<file path="src/rtl/lc3b_mem_ctrl.sv">
// LC-3b memory controller: serves 16-bit held CPU requests from an 8-bit synchronous SRAM
// as low/high byte accesses, each stretched by WAIT_STATES cycles, answered by a one-cycle mem_resp.
module lc3b_mem_ctrl #(
    parameter int WAIT_STATES = 2
) (
    input  logic        clk,
    input  logic        rst_n,
    input  logic [15:0] mem_address,
    input  logic [15:0] mem_wdata,
    input  logic        mem_read,
    input  logic        mem_write,
    input  logic [1:0]  mem_byte_enable,
    output logic [15:0] mem_rdata,
    output logic        mem_resp,
    output logic [15:0] sram_addr,
    output logic [7:0]  sram_wdata,
    input  logic [7:0]  sram_rdata,
    output logic        sram_ce,
    output logic        sram_we
);

    typedef enum logic [2:0] {
        IDLE,
        LO_ACC,
        HI_ACC,
        RESP,
        RELEASE
    } state_t;

    localparam logic [3:0] WAIT_LAST = 4'(WAIT_STATES - 1);

    state_t      state, state_next;
    logic [3:0]  wait_cnt;
    logic [14:0] addr_q;
    logic [15:0] wdata_q;
    logic [15:0] rdata_q;
    logic [1:0]  be_q;
    logic        op_rd_q;
    logic        req;
    logic        wait_done;

    // Word alignment discards the CPU's byte-select bit.
    logic unused_addr_bit;
    assign unused_addr_bit = mem_address[0];

    assign req       = mem_read | mem_write;
    assign wait_done = (wait_cnt == WAIT_LAST);

    always_ff @(posedge clk) begin
        if (!rst_n) begin
            state    <= IDLE;
            wait_cnt <= 4'd0;
            addr_q   <= 15'd0;
            wdata_q  <= 16'd0;
            rdata_q  <= 16'd0;
            be_q     <= 2'b00;
            op_rd_q  <= 1'b0;
        end else begin
            state <= state_next;
            case (state)
                IDLE: begin
                    wait_cnt <= 4'd0;
                    if (req) begin
                        addr_q  <= mem_address[15:1];
                        wdata_q <= mem_wdata;
                        be_q    <= mem_byte_enable;
                        op_rd_q <= mem_read;
                    end
                end
                LO_ACC, HI_ACC: begin
                    if (wait_done) begin
                        wait_cnt <= 4'd0;
                        if (op_rd_q) begin
                            if (state == LO_ACC) rdata_q[7:0]  <= sram_rdata;
                            else                 rdata_q[15:8] <= sram_rdata;
                        end
                    end else begin
                        wait_cnt <= wait_cnt + 4'd1;
                    end
                end
                default: wait_cnt <= 4'd0;
            endcase
        end
    end

    always_comb begin
        state_next = state;
        case (state)
            IDLE: begin
                if (req) begin
                    if (mem_read || mem_byte_enable[0]) state_next = LO_ACC;
                    else if (mem_byte_enable[1])        state_next = HI_ACC;
                    else                                state_next = RESP;
                end
            end
            LO_ACC: begin
                if (wait_done) state_next = (op_rd_q || be_q[1]) ? HI_ACC : RESP;
            end
            HI_ACC: begin
                if (wait_done) state_next = RESP;
            end
            RESP:    state_next = RELEASE;
            RELEASE: begin
                // A request still held from the finished transaction must not restart it.
                if (!req) state_next = IDLE;
            end
            default: state_next = IDLE;
        endcase
    end

    always_comb begin
        sram_ce    = 1'b0;
        sram_we    = 1'b0;
        sram_addr  = 16'h0000;
        sram_wdata = 8'h00;
        if (state == LO_ACC || state == HI_ACC) begin
            sram_ce   = 1'b1;
            sram_we   = ~op_rd_q;
            sram_addr = {addr_q, (state == HI_ACC)};
            if (!op_rd_q) sram_wdata = (state == HI_ACC) ? wdata_q[15:8] : wdata_q[7:0];
        end
    end

    assign mem_resp  = (state == RESP);
    assign mem_rdata = rdata_q;

endmodule

</file>
<file path="config.mk">
export PLATFORM = ihp-sg13g2
export DESIGN_NAME = lc3b_mem_ctrl
export DESIGN_NICKNAME = d
export VERILOG_FILES = /design/src/rtl/lc3b_mem_ctrl.sv
export SDC_FILE = /design/constraint.sdc
export NUM_CORES = 1
export LEC_CHECK = 0
export BUFFER_PORTS_ARGS = -buffer_cell sg13g2_buf_4
export CORE_MARGIN = 25
export CORE_UTILIZATION = 50
export DETAILED_ROUTE_END_ITERATION = 16
export GPL_TIMING_DRIVEN = 0
export PLACE_DENSITY = 0.78
export REMOVE_ABC_BUFFERS = 1
export SYNTH_ARGS = -nofsm -noshare
export SYNTH_HDL_FRONTEND = slang
export SYNTH_SLANG_ARGS = --single-unit
</file>
<file path="constraint.sdc">
create_clock -name clk -period 3.1 [get_ports clk]
set_input_delay 0.62 -clock clk [delete_from_list [all_inputs] [get_ports clk]]
set_output_delay 0.62 -clock clk [all_outputs]
set_load 0.05 [all_outputs]
</file>
Word-level counts from Yosys, hierarchy flattened
Index checks and enable logic that the tools add are counted.
{ "totals": {"rom_bits": 0, "ram_bits": 0, "n_memories": 0, "latch_bits": 0, "out_inout_bits": 43, "reg_bits": 57} }
{ "classes": {"bitwise_logic": 5, "n_reduce_logical": 10, "n_eq_ne": 9, "div": 0, "mul": 0, "mux": 14, "n_lt_le_gt_ge": 0, "add_sub_neg": 1, "shifts": 0} }
{ "ops": {"columns": ["operator", "n"], "rows": [
  ["$mux W8", 3],
  ["$mux W16", 1],
  ["$pmux W3 S5", 1],
  ["$mux W3", 4],
  ["$reduce_and A4 Y1", 3],
  ["$ne A2 B2 Y1 const B", 4],
  ["$eq A3 B2 Y1 const B", 2],
  ["$add A4 B1 Y4 const B", 1],
  ["$eq A4 B1 Y1 const B", 1],
  ["$mux W1", 4],
  ["$not A1 Y1", 4],
  ["$eq A3 B1 Y1 const B", 1],
  ["$eq A3 B3 Y1 const B", 1],
  ["$logic_not A3 Y1", 1],
  ["$logic_or A1 B1 Y1", 3],
  ["$reduce_or A3 Y1", 1],
  ["$mux W2", 1],
  ["$reduce_and A2 Y1", 1],
  ["$reduce_or A2 Y1", 1],
  ["$or A1 B1 Y1", 1]
]} }

Longest topological paths before layout
Gate-level depths: netlist (run 1).
{ "logic_depth": {"depth_word": 4, "ltp_mapped": 7} }

Least setup slack after synthesis (run 1)
OpenSTA, ideal clock, no wires.
{ "synth_timing": {"kind": "register to output", "startpoint": "register state[1]", "endpoint": "output port sram_wdata[0]", "required_ns": 2.480, "n_path_buf": 1, "setup_slack_ns": 1.337, "t_arrival_ns": 1.143, "stages_incl_launch_ff": 6, "path_cell_list": "dfrbpq_1 buf_8 xor2_1 nor2b_2 nor2b_2 and2_1"} }
{ "synth_via": {"elab_chain_len": 4} }
{ "synth_lines": {"columns": ["item", "line", "text"], "rows": [
  ["start: declaration", "32", "state_t state, state_next;"],
  ["start signal: assignment", "59", "state <= state_next;"],
  ["$eq A3 B2 Y1", "116, 120", null],
  ["$mux W8 (2 in a row)", "120", "if (!op_rd_q) sram_wdata = (state == HI_ACC) ? wdata_q[15:8] : wdata_q[7:0];"],
  ["$mux W8 *", "116", "if (state == LO_ACC || state == HI_ACC) begin"],
  ["end: declaration", "16", "output logic [7:0] sram_wdata,"]
]} }
Every way passes the cells marked *; elsewhere a longest branch is shown, timed or not.

Worst setup path after layout (run 1)
{ "layout_timing": {"startpoint": "register state[1]", "endpoint": "output port sram_wdata[2]"} }
Same word-level chain as after synthesis.

==> results of run 1 <==
-- per-layer routing --
layer / share of wire, % / wire length (microns)
Metal2: 58 / 6130
Metal3: 41 / 4320
Metal4: 1.1 / 113
Metal5: 0 / 0
-- registers in the layout, indices dropped and copies added (netlist names) --
name and count:
be_q 1, op_rd_q 1, state 3, wait_cnt 4
mem_rdata 16, addr_q 15, wdata_q 16
-- cell type report --
type | instances | area [sq um] | area share, %
tie | 56 | 406 | 5.89
clock buffer | 9 | 131 | 1.89
timing repair buffer | 109 | 1420 | 20.6
inverter | 2 | 10.9 | 0.158
multi-input combinational | 181 | 2190 | 31.7
sequential | 56 | 2740 | 39.7
-- cells by family (layout without fill, tap and decap cells) --
group           Yosys count  in the layout
xor+xnor                  4              4
mux                      56             56
compound gates            5              5
simple gates            116            116
flops                    56             56
buf+inv                  18            120
other cells               1             56
-- synth_stat cells (2+ instances only) --
library cell | count | area [sq um]
buf_4 | 3 | 43.5
dfrbpq_1 | 56 | 2740
nand2_1 | 2 | 14.5
nor2b_1 | 3 | 27.2
nand3b_1 | 2 | 25.4
buf_1 | 6 | 43.5
buf_2 | 3 | 27.2
nand2b_1 | 3 | 27.2
buf_8 | 4 | 94.3
o21ai_1 | 2 | 18.1
nand3_1 | 3 | 27.2
xor2_1 | 3 | 43.5
nor3_1 | 5 | 45.4
nor2_1 | 7 | 50.8
nor2b_2 | 3 | 38.1
mux2_1 | 56 | 1020
and2_1 | 83 | 753
a21oi_1 | 2 | 18.1
nand4_1 | 2 | 21.8
inv_1 | 2 | 10.9
-- final timing paths --
kind | startpoint | to | slack, ns | depth (start not counted)
max reg2reg | state[1] | mem_rdata[13] | 1.46 | 6
min reg2reg | wait_cnt[0] | wait_cnt[0] | 0.33 | 1
min | wait_cnt[0] | wait_cnt[0] | 0.33 | 1
max | state[1] | sram_wdata[2] | 0.90 | 7
-- layout by cell type (no fill, tap or decap), drive strengths merged, types with 2 or more instances in the layout --
master / Yosys / layout
buf: 16 / 118
dfrbpq: 56 / 56
tiehi: 1 / 56
nor2b: 6 / 6
and2: 83 / 83
o21ai: 2 / 2
nand4: 2 / 2
nand3: 3 / 3
a21oi: 2 / 2
nand2: 2 / 2
nand2b: 3 / 3
mux2: 56 / 56
xor2: 3 / 3
nand3b: 2 / 2
nor2: 7 / 7
inv: 2 / 2
nor3: 6 / 6
-- stage by stage --
stage	worst slack, ns	std cells	cell area (sq um)	utilization (%)	power, mW
4_1_cts	0.879	413	6910	69.7	2.17
3_5_place_dp	1.10	404	6770	68.4	1.92
3_3_place_gp	0.818	382	6620	66.8	1.89
5_1_grt	0.759	413	6910	69.7	2.25
2_1_floorplan	1.02	295	5350	-	1.68
6_report	0.905	413	6910	69.7	2.15
-- report_power, final --
part | total, mW | internal (mW) | switching, mW
Sequential | 1.16 | 1.12 | 0.0408
Clock | 0.253 | 0.107 | 0.145
Combinational | 0.733 | 0.361 | 0.372
-- critical path: stages (launching register included) --
cell and delay (ns):
dfrbpq_1 0.21, buf_1 0.17, nor2b_2 0.15, and2_1 0.16, buf_1 0.24, mux2_1 0.21, and2_1 0.08, buf_4 0.11
==> qor.yml, run 1 <==
ys.flop_type: "dfrbpq_1"
cts_resized: 0
ys_seq_elements: 56
start_util_pct: 52.1
dpl.hpwl_microns: 8690
syn_avg_cell_area_sq_um: 20.2
drc: 0
relSlewSlack_pct: 73.3
fillers: 481
yosys.cell_types.count: 26
viasPerCell: 5.03
worst-setup-path-type: "reg -> out"
grt_max_degree: 9
die-height_microns: 152
portBuffers: 87
hold_viol: 0
grt_pass1_vias: 2254
max-cap-violations: 0
post_drt_wl_per_cell_microns: 25.6
setup_tns_ns: 0
yosysSeqAreaShare_pct: 53.1
critPathRequiredTime_ns: 2.48
clock.fmax_mhz: 456
fanout_violations: 0
worst_slew_pin_slew_ns: 0.671
period_share_pct: 70.8
first_iter_violations: 82
setup_violations: 0
cp.arrival_ns: 1.58
dr_total_vias: 2076
clk_pin_slew_ns: 0.05
synth_mux_area_share_pct: 19.7
drv_slew: 0
grt_pass1_wl_microns: 16400
run_status: "finished, final reports clean"
cts_sinks: 56
cts_tree: "done"
grt_busiest_layer: "Metal2"
end_kind: "primary output"
synth_simple_gate_area_share_pct: 20.7
core.rowCount: 26
hp-class: "reg -> reg"
min_period_ns: 2.20
root_buffer: "buf_4"
synth_xor_xnor_area_share_pct: 1.12
dieArea_sq_um: 23000
grt_overflow: 0
postCtsSetupBuffers: 0
max-vdd-ir-drop_uv: 1840
dieWidth_microns: 152
coreArea_sq_um: 9910
fin_hold_ws_ns: 0.331
finalClockSkew_ns: 0.00488
antenna_cells: 0
rsz0062_at_grt: "no"
clkLatencyLatePin_ns: 0.23
power_density_nw_per_um2: 311
globalRoutemetal3Util_pct: 9.29
taps: 0
netlist_area_sq_um: 5160
synth_compound_area_share_pct: 0.913
synth_comb_area_leader: "simple AND/OR/NAND/NOR gates"
power.leakage_nw: 234
first_pass_iters: 4
areaGrowthSynthToFinish_pct: 33.8
drive_gt1_share_pct: 24.2
cts_hold_buf: 0
antenna_found_initial: 0
clk_path_buf_depth: 2
cts_max_level: 3
grtUsagemetal2_pct: 17.3
wl_microns: 10600
crit_path_start_kind: "flop"
num-nets-final: 461
yosys_warnings: 1
cts_made_buffers: 9
io-pin-count: 89
grt_usage_pct: 6.41
place_congestion: 0.524
syn_inst: 256
drtAntennaViolNets: 0
use_metal4_pct: 0
cp_max_fo: 8
No activity file was read; power rests on OpenSTA's default activity.
==> inputs of run 2 (changes only) <==
--- a/config.mk
+++ b/config.mk
@@ -5,9 +5,10 @@
 export SDC_FILE = /design/constraint.sdc
 export NUM_CORES = 1
 export LEC_CHECK = 0
+export ABC_AREA = 1
 export BUFFER_PORTS_ARGS = -buffer_cell sg13g2_buf_4
 export CORE_MARGIN = 25
-export CORE_UTILIZATION = 50
+export CORE_UTILIZATION = 48
 export DETAILED_ROUTE_END_ITERATION = 16
 export GPL_TIMING_DRIVEN = 0
 export PLACE_DENSITY = 0.78
==> constraint.sdc (replaced) <==
create_clock -name clk -period 1.85 [get_ports clk]
set_input_delay 0.37 -clock clk [delete_from_list [all_inputs] [get_ports clk]]
set_output_delay 0.37 -clock clk [all_outputs]
set_load 0.05 [all_outputs]
==> run 2 against run 1 <==
Net effect:
- cell count grew 24%
- sequential cell count is the same
- global-route usage grew 0.70 points
- die area grew 2.1%
- sequential share of layout area shrank 1.7 points
- worst hold slack lost 0.038 ns
- setup slack lost 0.80 ns
- sequential power grew 83%
- wire length grew 13%
- first-iteration DRC count grew 130%
- power grew 100%
- register-to-register slack lost 1.2 ns
- critical endpoint is now sram_we
- largest cell class unchanged
- largest power group unchanged
==> qor.yml, run 2 <==
run_status: "finished, final reports clean"  # unchanged
place_congestion: 0.543  # was 0.524
hold_viol: 0  # unchanged
clkLatencyLatePin_ns: 0.23  # about the same
final_cells: 511  # was 413
dieArea_sq_um: 23500  # was 23000 sq um
dpl.hpwl_microns: 9440  # was 8690 microns
finalClockSkew_ns: 0.00405  # was 0.00488 ns
io-pin-count: 89  # unchanged
yosys_warnings: 1  # unchanged
fanout_violations: 0  # unchanged
ys_seq_elements: 56  # unchanged
first_pass_iters: 4  # unchanged
critPathRequiredTime_ns: 1.48  # was 2.48 ns
yosysMostFrequentCell: "nor2_1"  # was and2_1
coreArea_sq_um: 10100  # was 9910 sq um
cts_made_buffers: 9  # unchanged
worst_slew_pin_slew_ns: 0.220  # was 0.671 ns
ys.flop_type: "dfrbpq_1"  # unchanged
syn_avg_cell_area_sq_um: 15.5  # was 20.2 sq um
netlist_area_sq_um: 5110  # was 5160 sq um
synth_top_area_share_pct: 53.7  # was 53.1%
power.leakage_nw: 226  # was 234 nW
start_util_pct: 50.6  # was 52.1%
root_buffer: "buf_4"  # unchanged
cts_hold_buf: 0  # unchanged
fin_hold_ws_ns: 0.293  # was 0.331 ns
seq_power_share_pct: 48.7  # was 54.1%
sw_frac_of_total_pct: 34.0  # was 26.0%
relSlewSlack_pct: 91.2  # was 73.3%
grt_usage_pct: 7.11  # was 6.41%
clk_pin_slew_ns: 0.05  # about the same
stdcell_area_sq_um: 7220  # was 6910 sq um
portBuffers: 87  # unchanged
synth_area_leaders: "dfrbpq_1, nor2_1, a21oi_1"  # was dfrbpq_1, mux2_1, and2_1
die-height_microns: 153  # was 152 microns
grt_overflow: 0  # unchanged
first_iter_violations: 188  # was 82
drc: 0  # unchanged
combPwrFrac_pct: 41.4  # was 34.1%
yosys.cell_types.count: 21  # was 26
crit_path_start_kind: "flop"  # unchanged
worst-setup-path-type: "reg -> out"  # unchanged
taps: 0  # unchanged
min-delay-start: "addr_q[3]"  # was wait_cnt[0]
rrSetupSlack_ns: 0.23  # was 1.46 ns
clock.fmax_mhz: 573
drtAntennaViolNets: 0  # unchanged
holdPathEnd: "addr_q[3]"  # was wait_cnt[0]
routed-wl-metal4_microns: 601  # was 113 microns
wl_metal3_microns: 5310  # was 4320 microns
p_switching_mw: 1.48  # was 558 uW
clkPwrFrac_pct: 9.9  # was 11.8%
power_density_nw_per_um2: 602  # was 311 nW/um^2
hp-class: "reg -> reg"  # unchanged
grt_max_degree: 9  # unchanged
r2r-end: "mem_rdata[7]"  # was mem_rdata[13]
top_layer: "Metal4"  # unchanged
place_area_sq_um: 6800  # was 6770 sq um
synthTopCellsByCount: "nor2_1, dfrbpq_1, a21oi_1, inv_1, o21ai_1"  # was and2_1, dfrbpq_1, mux2_1, nor2_1, buf_1
yosysSeqAreaShare_pct: 53.7  # was 53.1%
dr_total_vias: 2638  # was 2076
num-nets-final: 559  # was 461
dieWidth_microns: 153  # was 152 microns
drive_gt1_share_pct: 28.0  # was 24.2%
max-vdd-ir-drop_uv: 6950  # was 1840 uV
setup_slack_ns: 0.104  # was 0.905 ns
max-cap-violations: 0  # unchanged
setup_violations: 0  # unchanged
power.internal_mw: 2.87  # was 1.59 mW
r2r-start: "state[1]"  # unchanged
core.rowCount: 26  # unchanged
post_drt_wl_per_cell_microns: 23.4  # was 25.6 microns
grt_pass1_vias: 2737  # was 2254
syn_inst: 329  # was 256
cts_max_level: 3  # unchanged
end_kind: "primary output"  # unchanged
most-common-layout-cells: "buf_4, tiehi, dfrbpq_1"  # was buf_4, and2_1, mux2_1, dfrbpq_1, tiehi
clk_path_buf_depth: 2  # unchanged
min_period_ns: 1.75
cp_max_fo: 8  # unchanged
drt-metal2-wl_microns: 6030  # was 6130 microns
synth_top_area_cell: "dfrbpq_1"  # unchanged
antenna_found_initial: 0  # unchanged
cts_tree: "done"  # unchanged
whs_path_depth: 2  # was 1
viasPerCell: 5.16  # was 5.03
placedCellCount: 484  # was 404
cp.arrival_ns: 1.38  # was 1.58 ns
setup_tns_ns: 0  # unchanged
antenna_cells: 0  # unchanged
place_ws_ns: -0.189  # was 1.10 ns
cts_sinks: 56  # unchanged
period_share_pct: 94.4
areaGrowthSynthToFinish_pct: 41.2  # was 33.8%
wl_microns: 11900  # was 10600 microns
drv_slew: 0  # unchanged
grt_pass1_wl_microns: 18600  # was 16400 microns
r2r_cells: 17  # was 6
mostFrequentLayoutCell: "buf_4"  # unchanged
run 2: cell count changes after synthesis, moves of 30 or more:
cell / delta
mux2_1: -56
nor2_1: +52
and2_1: -83
a21oi_1: +43
inv_1: +41
o21ai_1: +30
run 2: cell type report:
cell class                 count  area, sq um
tie                           56          406
multi-input combinational    208         1950
clock buffer                   9          131
fill                         499         2880
inverter                      46          261
sequential                    56         2750
timing repair buffer         136         1720
run 2: logic make-up after synthesis:
family                 Yosys count  share of synthesized area (%)
other                            1                          0.142
AO/OA/AOI/OAI                   78                           14.0
XOR/XNOR                         1                          0.284
flip-flops                      56                           53.7
AND/OR/NAND/NOR                129                           23.1
buffers and inverters           64                           8.80
run 2: worst max-delay path, cell delays in order (launching register included):
cell      delay [ns]
dfrbpq_2        0.22
inv_2           0.05
nand3_1         0.12
buf_1           0.11
buf_8           0.08
nand2_2         0.05
inv_2           0.04
buf_4           0.10
nor2_2          0.09
buf_1           0.10
buf_1           0.08
buf_4           0.13
run 2: worst max-delay path by stage:
| stage | start | end | slack (ns) | cells past startpoint |
|---|---|---|---|---|
| finish | state[1] | sram_we | 0.10 | 11 |
| global route | state[0] | sram_we | -0.01 | 10 |
| CTS | state[0] | sram_wdata[1] | 0.003 | 10 |
| detailed placement | state[1] | sram_wdata[6] | -0.19 | 10 |
| global placement | mem_read | wdata_q[9] | -0.54 | 6 |
| floorplan | state[2] | sram_wdata[0] | -0.62 | 7 |
run 2: power groups by stage:
stage | Sequential (mW) | Combinational, mW | Clock [mW]
5_1_grt | 2.13 | 2.00 | 0.492
3_3_place_gp | 2.13 | 1.42 | 0
6_report | 2.12 | 1.80 | 0.429
4_1_cts | 2.12 | 1.74 | 0.449
2_1_floorplan | 2.12 | 0.963 | 0
3_5_place_dp | 2.14 | 1.59 | 0
run 2: what timing repair did:
item,in CTS,in global routing
resized for setup,17,13
setup buffers,20,3
pin swaps,2,3
endpoints found under the setup margin,24,20
run 2: metal layers:
| metal | GRT usage [%] | vias to the layer above |
|---|---|---|
| Metal3 | 10.9 | 77 |
| Metal4 | 0.212 | 0 |
| Metal5 | 0 | - |
| Metal1 | - | 1418 |
| Metal2 | 18.2 | 1143 |
run 2: metrics by stage:
stage          util [%]  power (mW)
2_1_floorplan         -        3.09
3_5_place_dp       67.4        3.72
4_1_cts            70.9        4.31
3_3_place_gp       65.2        3.55
6_report           71.5        4.35
5_1_grt            71.5        4.62
